--- src/rtl/fir_pkg.sv ---
// Shared types and the round/saturate helper for the time-multiplexed FIR filter.
// The helper works on a wide signed word so that any accumulator width fits.
package fir_pkg;

    typedef enum logic [1:0] {
        IDLE = 2'd0,
        MAC  = 2'd1,
        OUT  = 2'd2
    } state_t;

    localparam int SAT_W = 64;

    typedef struct packed {
        logic             sat;
        logic [SAT_W-1:0] value;
    } sat_round_t;

    // Round half up (toward +inf), then clip to a signed data_w-bit range.
    function automatic sat_round_t sat_round(
        input logic signed [SAT_W-1:0] acc,
        input int                      out_shift,
        input int                      data_w
    );
        logic signed [SAT_W-1:0] one;
        logic signed [SAT_W-1:0] half;
        logic signed [SAT_W-1:0] r;
        logic signed [SAT_W-1:0] hi;
        logic signed [SAT_W-1:0] lo;
        sat_round_t              res;
        one  = {{(SAT_W-1){1'b0}}, 1'b1};
        half = one <<< (out_shift - 1);
        r    = (acc + half) >>> out_shift;
        hi   = (one <<< (data_w - 1)) - one;
        lo   = -(one <<< (data_w - 1));
        res.sat   = 1'b0;
        res.value = r;
        if (r > hi) begin
            res.sat   = 1'b1;
            res.value = hi;
        end else if (r < lo) begin
            res.sat   = 1'b1;
            res.value = lo;
        end
        return res;
    endfunction

endpackage

--- src/rtl/fir_coef_bank.sv ---
// Double-buffered coefficient store: writes land in the shadow bank, and the
// active bank used by the MAC is refreshed from the shadow on each copy strobe.
module fir_coef_bank #(
    parameter int COEF_W = 8,
    parameter int TAPS   = 4,
    localparam int ADDR_W = $clog2(TAPS)
) (
    input  logic                     clk,
    input  logic                     rst_n,
    input  logic                     we,
    input  logic [ADDR_W-1:0]        waddr,
    input  logic signed [COEF_W-1:0] wdata,
    input  logic                     copy,
    input  logic [ADDR_W-1:0]        raddr,
    output logic signed [COEF_W-1:0] rdata
);

    logic signed [COEF_W-1:0] shadow [TAPS];
    logic signed [COEF_W-1:0] active [TAPS];

    // The copy reads the shadow as it stood at the start of the cycle, so a
    // write coinciding with a copy only reaches the following sample.
    always_ff @(posedge clk or negedge rst_n) begin
        if (!rst_n) begin
            for (int k = 0; k < TAPS; k++) begin
                shadow[k] <= '0;
                active[k] <= '0;
            end
        end else begin
            if (we && (int'(waddr) < TAPS))
                shadow[waddr] <= wdata;
            if (copy) begin
                for (int k = 0; k < TAPS; k++)
                    active[k] <= shadow[k];
            end
        end
    end

    assign rdata = active[raddr];

endmodule

--- src/rtl/fir_filter_mac.sv ---
// Signed FIR filter with one shared multiply-accumulate stepping through one tap
// per cycle, valid/ready handshakes, rounding, saturation and a bypass path.
module fir_filter_mac
    import fir_pkg::*;
#(
    parameter int DATA_W    = 8,
    parameter int COEF_W    = 8,
    parameter int TAPS      = 4,
    parameter int OUT_SHIFT = 7
) (
    input  logic                       clk,
    input  logic                       rst_n,
    input  logic                       coef_we,
    input  logic [$clog2(TAPS)-1:0]    coef_addr,
    input  logic signed [COEF_W-1:0]   coef_wdata,
    input  logic                       bypass,
    input  logic                       in_valid,
    output logic                       in_ready,
    input  logic signed [DATA_W-1:0]   in_data,
    output logic                       out_valid,
    input  logic                       out_ready,
    output logic signed [DATA_W-1:0]   out_data,
    output logic                       sat_flag,
    output logic                       busy
);

    localparam int ADDR_W = $clog2(TAPS);
    localparam int PROD_W = DATA_W + COEF_W;
    localparam int ACC_W  = DATA_W + COEF_W + $clog2(TAPS);

    state_t                    state;
    state_t                    state_next;
    logic signed [DATA_W-1:0]  x [TAPS];
    logic signed [ACC_W-1:0]   acc;
    logic signed [ACC_W-1:0]   acc_sum;
    logic signed [PROD_W-1:0]  prod;
    logic signed [COEF_W-1:0]  coef;
    logic [ADDR_W-1:0]         tap;
    logic                      accept;
    logic                      last_tap;
    sat_round_t                rnd;
    logic                      rnd_unused;

    assign accept   = (state == IDLE) && in_valid;
    assign last_tap = (tap == ADDR_W'(TAPS - 1));

    fir_coef_bank #(
        .COEF_W (COEF_W),
        .TAPS   (TAPS)
    ) u_coef_bank (
        .clk   (clk),
        .rst_n (rst_n),
        .we    (coef_we),
        .waddr (coef_addr),
        .wdata (coef_wdata),
        .copy  (accept),
        .raddr (tap),
        .rdata (coef)
    );

    // The last tap's product feeds the rounder directly so the result is
    // registered in the same cycle the final accumulation happens.
    always_comb begin
        prod    = coef * x[tap];
        acc_sum = acc + ACC_W'(prod);
        rnd     = sat_round(SAT_W'(acc_sum), OUT_SHIFT, DATA_W);
    end

    assign rnd_unused = ^rnd.value[SAT_W-1:DATA_W];

    always_comb begin
        state_next = state;
        case (state)
            IDLE:    if (in_valid) state_next = bypass ? OUT : MAC;
            MAC:     if (last_tap) state_next = OUT;
            OUT:     if (out_ready) state_next = IDLE;
            default: state_next = IDLE;
        endcase
    end

    always_ff @(posedge clk or negedge rst_n) begin
        if (!rst_n) begin
            state    <= IDLE;
            acc      <= '0;
            tap      <= '0;
            out_data <= '0;
            sat_flag <= 1'b0;
            for (int k = 0; k < TAPS; k++)
                x[k] <= '0;
        end else begin
            state <= state_next;
            if (accept) begin
                x[0] <= in_data;
                for (int k = TAPS - 1; k > 0; k--)
                    x[k] <= x[k-1];
                acc <= '0;
                tap <= '0;
                if (bypass) begin
                    out_data <= in_data;
                    sat_flag <= 1'b0;
                end
            end else if (state == MAC) begin
                acc <= acc_sum;
                tap <= tap + ADDR_W'(1);
                if (last_tap) begin
                    out_data <= rnd.value[DATA_W-1:0];
                    sat_flag <= rnd.sat;
                end
            end
        end
    end

    assign in_ready  = (state == IDLE);
    assign out_valid = (state == OUT);
    assign busy      = (state != IDLE);

endmodule

--- config.mk ---
export PLATFORM = ihp-sg13g2
export DESIGN_NAME = fir_filter_mac
export DESIGN_NICKNAME = d
export VERILOG_FILES = /design/src/rtl/fir_pkg.sv /design/src/rtl/fir_coef_bank.sv /design/src/rtl/fir_filter_mac.sv
export SDC_FILE = /design/constraint.sdc
export NUM_CORES = 1
export LEC_CHECK = 0
export ABC_CLOCK_PERIOD_IN_PS = 4950
export BUFFER_PORTS_ARGS = -buffer_cell sg13g2_buf_2
export CAP_MARGIN = 10
export CORE_MARGIN = 20
export CORE_UTILIZATION = 43
export CTS_BUF_LIST = sg13g2_buf_2 sg13g2_buf_4 sg13g2_buf_8
export DETAILED_ROUTE_END_ITERATION = 10
export PLACE_DENSITY = 0.59
export SETUP_SLACK_MARGIN = 0.02
export SYNTH_ARGS = -nofsm -noshare
export SYNTH_HDL_FRONTEND = slang
export SYNTH_SLANG_ARGS = --single-unit
export TNS_END_PERCENT = 10
--- constraint.sdc ---
create_clock -name clk -period 4.95 [get_ports clk]
set_input_delay 0.7425 -clock clk [delete_from_list [all_inputs] [get_ports clk]]
set_output_delay 0.7425 -clock clk [all_outputs]
set_load 0.03 [all_outputs]
### Word level (Yosys, flattened, before mapping)

Index checks and enable logic that the tools add are counted.

* register bits after elaboration: 127
* output and inout port bits: 12
* memory bits (read-only): 0
* word-level logic and storage cells: 71
* RAM bits: 0
* bits in latches: 0
* input port bits: 24
* memories kept: 0

* mux-type cells: 28
* reduce and logical (&&, ||, !) cells: 8
* $add $sub $neg: 3
* eq/ne operators: 7
* $lt $le $gt $ge: 5
* div/mod/pow operators: 0
* bitwise operators: 2
* multiply operators: 1
* shifts and indexed selects: 0

Operators by type and width (count)
* 2-to-1 mux 65 bit: 2
* 2-to-1 mux 8 bit: 9
* 2-to-1 mux 18 bit: 2
* binary-select mux 8 bit (select 2 bit): 2
* bitwise mux 32 bit: 1
* adder 18 x 8 -> 19 bit, second input constant: 1
* adder 18 x 16 -> 18 bit: 1
* demux 8 bit (select 2 bit): 1
* multiplier 8 x 8 -> 16 bit: 1
* > comparator 12 x 8 -> 1 bit, second input constant: 1
* < comparator 12 x 8 -> 1 bit, second input constant: 1
* 2-to-1 mux 2 bit: 6
* greater-or-equal comparator 3 bit, second input constant: 2
* != test 2 bit, second input constant: 3
* NOT 2 -> 3 bit: 2
* one-hot mux 2 bit (3 select lines): 1
* AND reduction 3 bit: 2
* nonzero test 2 bit: 3
* == test 2 bit, second input constant: 2
* 2-to-1 mux 1 bit: 4
* < comparator 3 x 1 -> 1 bit, second input constant: 1
* adder 2 x 1 -> 2 bit, second input constant: 1
* == test 2 x 1 -> 1 bit, second input constant: 1
* logical AND 1 bit: 2
* 2 further kinds: 2

### Longest topological paths before layout

Gate-level depths: netlist (run 1).

* depth in word-level cells: 13
* gate-level depth with buffers: 27

### Modules after synthesis

A second synthesis (run 1) with hierarchy kept.

* cell total of the unflattened synthesis: 1281
* area total of the unflattened synthesis: 19279.6 µm²

Modules (own cells, without submodules)
* fir_filter_mac: cells each 1131, times used 1, seq. area each 3086.3 µm², area an instance 14542.2 µm²
* fir_coef_bank: cells each 150, times used 1, seq. area each 3135.3 µm², area an instance 4737.4 µm²

### Worst setup path after synthesis (run 1)

Ideal clock, no wire load.

* path type: register -> register
* from: register tap[0]
* to: register out_data[3]
* stages on the path, launching flop included: 25
* slack: 1518 ps
* buffers on the path: 6
* required time: 4818 ps
* setup time: 132 ps
* data arrival time: 3301 ps
* cells stage by stage: dfrbpq_1 > buf_16 > buf_16 > mux4_1 > buf_2 > buf_2 > nand2_1 > xor2_1 > xor2_1 > xnor2_1 > xor2_1 > xnor2_1 > a22oi_1 > nor4_2 > o21ai_1 > nand4_1 > nand4_1 > xnor2_1 > or4_1 > buf_4 > nand4_1 > a22oi_1 > or2_1 > buf_4 > nand4_1

* longest elaborated chain between the ends: 13
* elaborated cells between the ends (all ways): 20

RTL lines
* start, declared: RTL line fir_filter_mac.sv:38 `logic [ADDR_W-1:0] tap;`
* start signal, assigned: RTL line fir_filter_mac.sv:104 `tap <= tap + ADDR_W'(1);`
* NOT 2 -> 3 bit (implied by the code): RTL line fir_coef_bank.sv:39, fir_filter_mac.sv:64
* binary-select mux 8 bit (select 2 bit) (on tied branches): RTL line fir_coef_bank.sv:39, fir_filter_mac.sv:64
* 2-to-1 mux 8 bit (on tied branches) (2 in series): RTL line fir_coef_bank.sv:39, fir_filter_mac.sv:64
* multiplier 8 x 8 -> 16 bit: RTL line fir_filter_mac.sv:64 `prod = coef * x[tap];`
* adder 18 x 16 -> 18 bit: RTL line fir_filter_mac.sv:65 `acc_sum = acc + ACC_W'(prod);`
* adder 18 x 8 -> 19 bit: RTL line fir_pkg.sv:32 `r = (acc + half) >>> out_shift;`
* < comparator 12 x 8 -> 1 bit: RTL line fir_pkg.sv:40 `end else if (r < lo) begin`
* 2-to-1 mux 65 bit: RTL line fir_pkg.sv:40
* 2-to-1 mux 65 bit: RTL line fir_pkg.sv:37 `if (r > hi) begin`
* 2-to-1 mux 8 bit: RTL line fir_filter_mac.sv:105 `if (last_tap) begin`
* 2-to-1 mux 8 bit: RTL line fir_filter_mac.sv:102 `end else if (state == MAC) begin`
* 2-to-1 mux 8 bit: RTL line fir_filter_mac.sv:92 `if (accept) begin`
* end signal, assigned: RTL line fir_filter_mac.sv:99 `out_data <= in_data;`
* end signal, assigned: RTL line fir_filter_mac.sv:106 `out_data <= rnd.value[DATA_W-1:0];`
* end, declared: RTL line fir_filter_mac.sv:22 `output logic signed [DATA_W-1:0] out_data,`

Several ways; a longest one is shown, not always the timed one. The select of a mux whose other input is x is not followed.
A chain may end at the register's enable or synchronous reset.

### Worst setup path in the final report (run 1)

Ends and elaborated chain as after synthesis.

==> results of run 1 <==
kinds of logic after synthesis:
group                     Yosys count  synth area share [%]
AOI/OAI and AO/OA                 232                  13.0
and+or+nand+nor                   401                  19.2
buffers and inverters             125                  6.43
xor gates and xnor gates          162                  13.1
muxes                             120                  13.9
DFF                               127                  34.5
metal layers:
layer	GRT usage (%)	part of all wire (%)	routed length (um)	up-vias
Metal3	12.7	47	15600	100
Metal4	0	1.8	593	2
Metal1	-	-	-	4320
Metal5	0	0.0060	2	-
Metal2	17.9	52	17300	3759
flip-flops by register name (all words and copies together), names as in the netlist:
signal,cells
u_coef_bank.active,32
u_coef_bank.shadow,32
x,32
acc,18
out_data,8
state,2
tap,2
sat_flag,1
synthesized netlist by cell type (4+ instances only):
| library cell | n |
|---|---|
| nand3_1 | 47 |
| nor2_1 | 71 |
| nand4_1 | 24 |
| inv_1 | 35 |
| a21oi_1 | 58 |
| nor3_1 | 19 |
| xnor2_1 | 118 |
| nand2_1 | 132 |
| and3_1 | 5 |
| buf_8 | 5 |
| nand2b_1 | 30 |
| dfrbpq_1 | 127 |
| nand3b_1 | 4 |
| and2_1 | 17 |
| buf_2 | 15 |
| a21o_1 | 26 |
| mux2_1 | 104 |
| o21ai_1 | 104 |
| buf_4 | 18 |
| mux4_1 | 16 |
| xor2_1 | 44 |
| or2_1 | 18 |
| a221oi_1 | 11 |
| buf_1 | 49 |
| nor2b_1 | 13 |
| a22oi_1 | 28 |
| or4_1 | 4 |
worst max-delay path: stages (launching register included):
cell and delay, ns:
dfrbpq_1 0.35, buf_1 0.22, mux4_1 0.27, buf_1 0.19, nand3_1 0.22, and2_1 0.13, a221oi_1 0.22, xor2_1 0.24
o21ai_1 0.16, a21oi_1 0.11, nor4_2 0.24, a22oi_1 0.16, nor4_2 0.25, o21ai_1 0.21, nand4_1 0.11, nand4_1 0.17
xnor2_1 0.25, or4_1 0.22, nand4_1 0.13, a22oi_1 0.14, or2_1 0.20, nand4_1 0.13
timing repair:
item                                    in CTS  in global routing
endpoints found under the setup margin       0                  7
hold buffers                                 0                  0
setup buffers                                0                  2
resized for setup                            0                  1
layout make-up:
cell class / instances / area share, %
inverters: 36 / 1.03
clock buffers: 49 / 6.02
multi-input cells: 915 / 55.4
repair buffers: 127 / 5.17
flip-flops and latches: 127 / 32.4
clock inverters: 1 / 0.0283
stage by stage:
step,utilization [%],std cells
after floorplan,-,1167
after global placement,44.0,1203
after detailed placement,44.0,1203
after CTS,46.9,1253
after global routing,46.9,1255
final,46.9,1255
how the worst max path moves through the flow:
stage	startpoint	end	slack, ns	depth (start not counted)
2_1_floorplan	tap[0]	out_data[3]	1.52	24
3_3_place_gp	tap[0]	out_data[3]	0.57	22
3_5_place_dp	tap[0]	out_data[0]	0.43	22
4_1_cts	tap[0]	out_data[3]	0.43	22
5_1_grt	tap[0]	out_data[3]	0.10	22
6_report	tap[0]	out_data[3]	0.50	21
==> impl_metrics.json, run 1 <==
{
  "viasPerCell": 6.52,
  "crit_arrival_ns": 4.61,
  "hold_end": "acc[4]",
  "track_usage_pct": 7.52,
  "fillers": 2412,
  "fmaxAchievable_mhz": 225,
  "worstRegToRegCells": 21,
  "cp-end-kind": "flip-flop",
  "synth_top_area_share_pct": 34.5,
  "synth_area_leaders": "dfrbpq_1 35%, mux2_1 10%, xnor2_1 9.5%",
  "nNetsFinal": 1280,
  "drc_errors": 0,
  "slew_headroom_pct": 64.0,
  "tightest_slew_ns": 0.902,
  "min_from": "acc[4]",
  "yosys.area.top_type": "dfrbpq_1",
  "cts_root_buf": "buf_8",
  "syn_avg_cell_area_um2": 15.4,
  "clk_pin_slew_ns": 0.02,
  "grt_pass1_vias": 8425,
  "ys.warnings.count": 1,
  "cts_buffers": 49,
  "tap_cells": 0,
  "setup_viol": 0,
  "setup_ws_ns": 0.501,
  "hold_depth": 2,
  "hp-class": "flip-flop to flip-flop",
  "seq_area_mm2": 0.00622,
  "tns_ns": 0,
  "holdWs_ns": 0.281,
  "h-tree-depth": 5,
  "finalCritPeriodShare_pct": 89.9,
  "multi_input_area_mm2": 0.0106,
  "syn_area_mm2": 0.0180,
  "wirelength_um": 33400,
  "grt.overflow.total": 0,
  "finalCriticalPeriod_ns": 4.45,
  "fin_area_mm2": 0.0192,
  "worst_clock_skew_ns": 0.00856,
  "report.final.slew_viol_count": 0,
  "dr_total_vias": 8181,
  "wire_per_inst_um": 26.6,
  "rr_endpoint": "out_data[3]",
  "io_buffers": 35,
  "clockBufferDepth": 3,
  "synth_top_flop_cell": "dfrbpq_1",
  "layout-drive-gt1-share_pct": 8.13,
  "drv_cap": 0,
  "clock-sinks": 127,
  "hold_violations": 0,
  "antenna_found_initial": 0,
  "start_util_pct": 44.0,
  "pre_cts_slack_ns": 0.428,
  "drv_fanout": 1,
  "std_cell_rows": 53,
  "drt_iter0_drc": 381,
  "dpl.hpwl_um": 26300,
  "seq_area_frac_synth_pct": 34.5,
  "critical_path_class": "flip-flop to flip-flop",
  "synth_nets": 1191,
  "regToRegSetupSlack_ns": 0.50,
  "ios": 36,
  "rsz0062_at_grt": "no",
  "outcome": "finished, violations left",
  "synthCells": 1167,
  "worstPathRequired_ns": 5.11,
  "synth.distinct_cells": 39,
  "fp.dieW_um": 245,
  "r2r-start": "tap[0]",
  "placed_area_mm2": 0.0180,
  "insertion_delay_ns": 0.30,
  "layout.cells.most_common": "nand2_1",
  "die_h_um": 245,
  "grt_start_max_net_pins": 17,
  "tritoncts": "built",
  "violations": "max-fanout violations",
  "drtPass1Iterations": 4,
  "ys_ff_latch": 127,
  "insertedDiodeCount": 0,
  "syn2layout_area_growth_pct": 6.62,
  "design.core.area_mm2": 0.0410,
  "die-area_mm2": 0.0599,
  "drtAntennaViolNets": 0,
  "grt_pass1_wl_um": 53400,
  "worst-path-max-fanout": 8,
  "gp_congestion": 0.510,
  "start_kind": "flip-flop",
  "final_cell_mix": "132 x nand2_1, 127 x dfrbpq_1, 118 x xnor2_1"
}
Power of run 1 is left out: the tool's default activity adds up to more than one toggle a clock period on the data nets, which glitch-free logic cannot reach.
==> run 2: changes to the inputs <==
PLACE_DENSITY = 0.55   (was 0.59)
==> impl_metrics.json, run 2 (synthesis gave the netlist of run 1 again) <==
{
  "fmaxAchievable_mhz": 225,
  "report.final.slew_viol_count": 0,
  "insertedDiodeCount": 0,
  "wl_metal3_um": 15400,
  "hold_violations": 0,
  "wirelength_um": 33700,
  "tns_ns": 0,
  "start_util_pct": 44.0,
  "start_kind": "flip-flop",
  "viasPerCell": 6.48,
  "worst_clock_skew_ns": 0.00474,
  "outcome": "finished, violations left",
  "cts_buffers": 49,
  "grt_pass1_vias": 8305,
  "std_cell_rows": 53,
  "violations": "max-fanout violations",
  "tap_cells": 0,
  "worst-path-max-fanout": 8,
  "rsz0062_at_grt": "no",
  "tritoncts": "built",
  "top_layer": "Metal5",
  "setup_viol": 0,
  "clk_pin_slew_ns": 0.02,
  "fillers": 2414,
  "nNetsFinal": 1276,
  "drc_errors": 0,
  "fp.dieW_um": 245,
  "tightest_slew_ns": 0.954,
  "holdBufCountCts": 0,
  "drt_iter0_drc": 351,
  "finalCriticalPeriod_ns": 4.45,
  "grt_pass1_wl_um": 53600,
  "h-tree-depth": 5,
  "drv_cap": 0,
  "track_usage_pct": 7.61,
  "clockBufferDepth": 3,
  "wire_per_inst_um": 27.0,
  "drv_fanout": 1,
  "ios": 36,
  "grt.overflow.total": 0,
  "worstPathRequired_ns": 5.11,
  "cp-end-kind": "flip-flop",
  "dpl.hpwl_um": 26700,
  "cts_setup_buffers": 0,
  "io_buffers": 35,
  "drtPass1Iterations": 4,
  "finalCritPeriodShare_pct": 89.8,
  "top_regs": "u_coef_bank.active x32, u_coef_bank.shadow x32, x x32",
  "critical_path_class": "flip-flop to flip-flop",
  "design.core.area_mm2": 0.0410,
  "layout-drive-gt1-share_pct": 8.31,
  "die-area_mm2": 0.0599,
  "grt_start_max_net_pins": 17,
  "wl_metal2_um": 17800,
  "layout.cells.most_common": "nand2_1",
  "final_cell_mix": "132 x nand2_1, 126 x dfrbpq_1, 118 x xnor2_1",
  "syn2layout_area_growth_pct": 6.50,
  "crit_arrival_ns": 4.61,
  "clock-sinks": 127,
  "gp_congestion": 0.508,
  "drtAntennaViolNets": 0,
  "die_h_um": 245,
  "insertion_delay_ns": 0.29,
  "wl_metal4_um": 517,
  "antenna_found_initial": 0,
  "cts_root_buf": "buf_8",
  "holdWs_ns": 0.292,
  "slew_headroom_pct": 61.9,
  "dr_total_vias": 8107,
  "hp-class": "flip-flop to flip-flop"
}
==> run 2: cell count changes in the layout (fill, tap and decap cells not counted) <==
| cell | delta |
|---|---|
| buf_1 | -5 |
| buf_4 | +1 |
| dfrbpq_1 | -1 |
| dfrbpq_2 | +1 |
==> run 2: critical path: stages (launching register included) <==
cell,delay [ns]
dfrbpq_2,0.29
buf_4,0.20
buf_1,0.17
mux4_1,0.23
buf_1,0.15
buf_1,0.19
buf_1,0.19
nand2_1,0.11
inv_1,0.07
xnor2_1,0.17
xnor2_1,0.14
xnor2_1,0.15
nand3_1,0.18
nand2_1,0.08
xnor2_1,0.17
xnor2_1,0.19
a221oi_1,0.24
nand3b_1,0.31
a22oi_1,0.21
nor3_2,0.12
xor2_1,0.16
nand3_1,0.12
a22oi_1,0.15
or2_1,0.19
nand4_1,0.11
==> run 2: final cells by class <==
type | count | area [um^2] | share of cell area (%)
Multi-Input combinational cell | 915 | 10600 | 55.4
Clock inverter | 1 | 5.44 | 0.0284
Sequential cell | 127 | 6220 | 32.4
Timing Repair Buffer | 123 | 971 | 5.06
Clock buffer | 49 | 1160 | 6.02
Inverter | 36 | 198 | 1.03
==> run 2: worst paths after layout <==
kind	from	cells past startpoint	to	slack [ns]
hold reg to reg	acc[16]	2	acc[16]	0.29
hold / removal	acc[16]	2	acc[16]	0.29
setup / recovery	tap[0]	24	out_data[3]	0.50
max in group asynchronous	rst_n	6	u_coef_bank.shadow[21]	3.18
setup reg to reg	tap[0]	24	out_data[3]	0.50
min in group asynchronous	rst_n	1	out_data[5]	0.65
==> run 2: per-layer routing <==
layer | vias up | track usage (%)
Metal1 | 4312 | -
Metal3 | 100 | 12.6
Metal2 | 3693 | 18.5
Metal4 | 2 | 0
Metal5 | - | 0
==> run 2: timing repair <==
action / 4_1_cts / 5_1_grt
gates resized for setup: 0 / 1
hold endpoints to repair: 0 / 0
setup endpoints to repair: 0 / 8
==> run 2: metrics by stage <==
stage          cell area [um^2]  instances  utilization [%]  setup slack [ns]
3_3_place_gp              18000       1201             44.0             0.451
3_5_place_dp              18000       1201             44.0             0.371
2_1_floorplan             18000       1167                -              1.52
4_1_cts                   19200       1251             46.8             0.372
6_report                  19200       1251             46.8             0.504
5_1_grt                   19200       1251             46.8            0.0226
Power of run 2 is left out for the same reason.
==> run 3: changes to the inputs <==
ABC_AREA = 1   (was unset)
==> impl_metrics.json, run 3 <==
{
  "setup_viol": 0,
  "synth_top_flop_cell": "dfrbpq_1",
  "clk_pin_slew_ns": 0.02,
  "crit_arrival_ns": 4.54,
  "start_util_pct": 44.4,
  "synth_most_common_cell": "nand2_1",
  "worst_clock_skew_ns": 0.0101,
  "grt_start_max_net_pins": 17,
  "top_regs": "u_coef_bank.active x32, u_coef_bank.shadow x32, x x32",
  "syn_avg_cell_area_um2": 13.0,
  "finalCriticalPeriod_ns": 4.37,
  "crit_start": "tap[1]",
  "grt_pass1_vias": 8679,
  "std_cell_rows": 52,
  "critPathMaxStageDelay_ns": 0.24,
  "io_buffers": 35,
  "holdBufCountCts": 0,
  "violations": "max-fanout violations",
  "design.core.area_mm2": 0.0396,
  "slowest_stage": "dfrbpq_1",
  "clockBufferDepth": 3,
  "syn_area_mm2": 0.0176,
  "synth_top_area_share_pct": 35.4,
  "multi_input_area_mm2": 0.0101,
  "final_cell_mix": "277 x nand2_1, 144 x nor2_1, 127 x dfrbpq_1",
  "setup_ws_ns": 0.582,
  "layout-drive-gt1-share_pct": 13.8,
  "crit_path_end": "sat_flag",
  "crit_top_cell": "nand2_1",
  "ys_ff_latch": 127,
  "die_h_um": 242,
  "gp_congestion": 0.498,
  "die-area_mm2": 0.0586,
  "seq_area_frac_synth_pct": 35.4,
  "cts_buffers": 49,
  "worst-path-max-fanout": 8,
  "wire_per_inst_um": 22.8,
  "r2r-start": "tap[1]",
  "fmaxAchievable_mhz": 229,
  "antenna_found_initial": 0,
  "fin_util_pct": 48.1,
  "drtAntennaViolNets": 0,
  "worstPathRequired_ns": 5.12,
  "regToRegSetupSlack_ns": 0.58,
  "fp.dieW_um": 242,
  "synth_area_leaders": "dfrbpq_1 35%, nand2_1 11%, xnor2_1 6.8%",
  "tritoncts": "built",
  "worstRegToRegCells": 34,
  "drv_cap": 0,
  "syn2layout_area_growth_pct": 8.52,
  "report.final.slew_viol_count": 0,
  "slew_headroom_pct": 87.6,
  "tns_ns": 0,
  "wirelength_um": 33400,
  "synthCells": 1350,
  "fillers": 2440,
  "dpl.hpwl_um": 27500,
  "cts_resized": 0,
  "hold_violations": 0,
  "drc_errors": 0,
  "drtPass1Iterations": 4,
  "start_kind": "flip-flop",
  "drv_fanout": 1,
  "nNetsFinal": 1491,
  "viasPerCell": 5.67,
  "clock-sinks": 127,
  "ys.warnings.count": 1,
  "critical_path_class": "flip-flop to flip-flop",
  "outcome": "finished, violations left",
  "grt.overflow.total": 0,
  "fin_area_mm2": 0.0191,
  "tightest_slew_ns": 0.311,
  "insertion_delay_ns": 0.30,
  "cp-end-kind": "flip-flop",
  "synth_common_cells": "277 x nand2_1, 144 x nor2_1, 127 x dfrbpq_1, 125 x inv_1, 110 x o21ai_1",
  "hp-class": "flip-flop to flip-flop",
  "dr_total_vias": 8309,
  "cts_setup_buffers": 0,
  "cts_root_buf": "buf_8",
  "min_from": "u_coef_bank.shadow[14]",
  "yosys.area.top_type": "dfrbpq_1",
  "insertedDiodeCount": 0,
  "layout.cells.most_common": "nand2_1",
  "rr_endpoint": "sat_flag",
  "synth.distinct_cells": 31,
  "placed_area_mm2": 0.0179,
  "finalCritPeriodShare_pct": 88.2,
  "ios": 36,
  "drt_iter0_drc": 257,
  "grt_pass1_wl_um": 53200,
  "track_usage_pct": 7.69,
  "pre_cts_slack_ns": 0.411,
  "tap_cells": 0,
  "h-tree-depth": 5,
  "rsz0062_at_grt": "no",
  "seq_area_mm2": 0.00622,
  "synth_nets": 1374
}
run 3: cell count changes after synthesis, moves of 16 or more:
cell     change
nor2_2      +23
nand3_1     +28
nor2b_1     +18
mux4_1      -16
nand2_2     +63
a22oi_1     -25
nor2_1      +73
xnor2_1     -36
buf_1       -27
nand2_1    +145
inv_1       +90
mux2_1      -76
nand4_1     -24
or2_1       -17
run 3: metal layers:
layer / up-vias / wire (um) / track usage, %
Metal2: 3650 / 16700 / 17.2
Metal3: 62 / 16300 / 13.8
Metal5: - / 0 / 0
Metal4: 0 / 386 / 0
Metal1: 4597 / - / -
run 3: worst max-delay path: cells and delay by family (launching register included):
family	cells	cell delay, ns
buf+inv	6	0.93
xor+xnor	7	1.19
simple gates	18	1.63
flops	1	0.24
compound gates	3	0.25
run 3: layout make-up:
cell class                      count  share of cell area [%]
Timing Repair Buffer              105                    4.39
Sequential cell                   127                    32.6
Clock inverter                      1                  0.0285
Clock buffer                       49                    6.06
Multi-Input combinational cell   1051                    53.0
Inverter                          133                    3.95
run 3: per-stage QoR:
step / instances / hold WS [ns]
finish: 1466 / 0.285
global route: 1466 / 0.295
CTS: 1465 / 0.290
detailed placement: 1415 / 0.281
global placement: 1415 / 0.278
floorplan: 1350 / 0.265
run 3: logic make-up (layout without fill, tap and decap cells):
group / after synthesis / after routing / share of synthesized area [%]
compound gates: 191 / 191 / 10.2
flops: 127 / 127 / 35.4
simple gates: 694 / 694 / 32.9
buf+inv: 172 / 288 / 7.13
xor+xnor: 138 / 138 / 11.4
mux: 28 / 28 / 2.89
run 3: worst min path at each step:
stage | endpoint | slack, ns | cells after the start
global placement | acc[0] | 0.28 | 2
CTS | u_coef_bank.shadow[12] | 0.29 | 2
floorplan | acc[0] | 0.26 | 2
detailed placement | u_coef_bank.shadow[14] | 0.28 | 2
finish | u_coef_bank.shadow[14] | 0.29 | 2
global route | u_coef_bank.shadow[3] | 0.30 | 2
Power of run 3 is left out for the same reason.
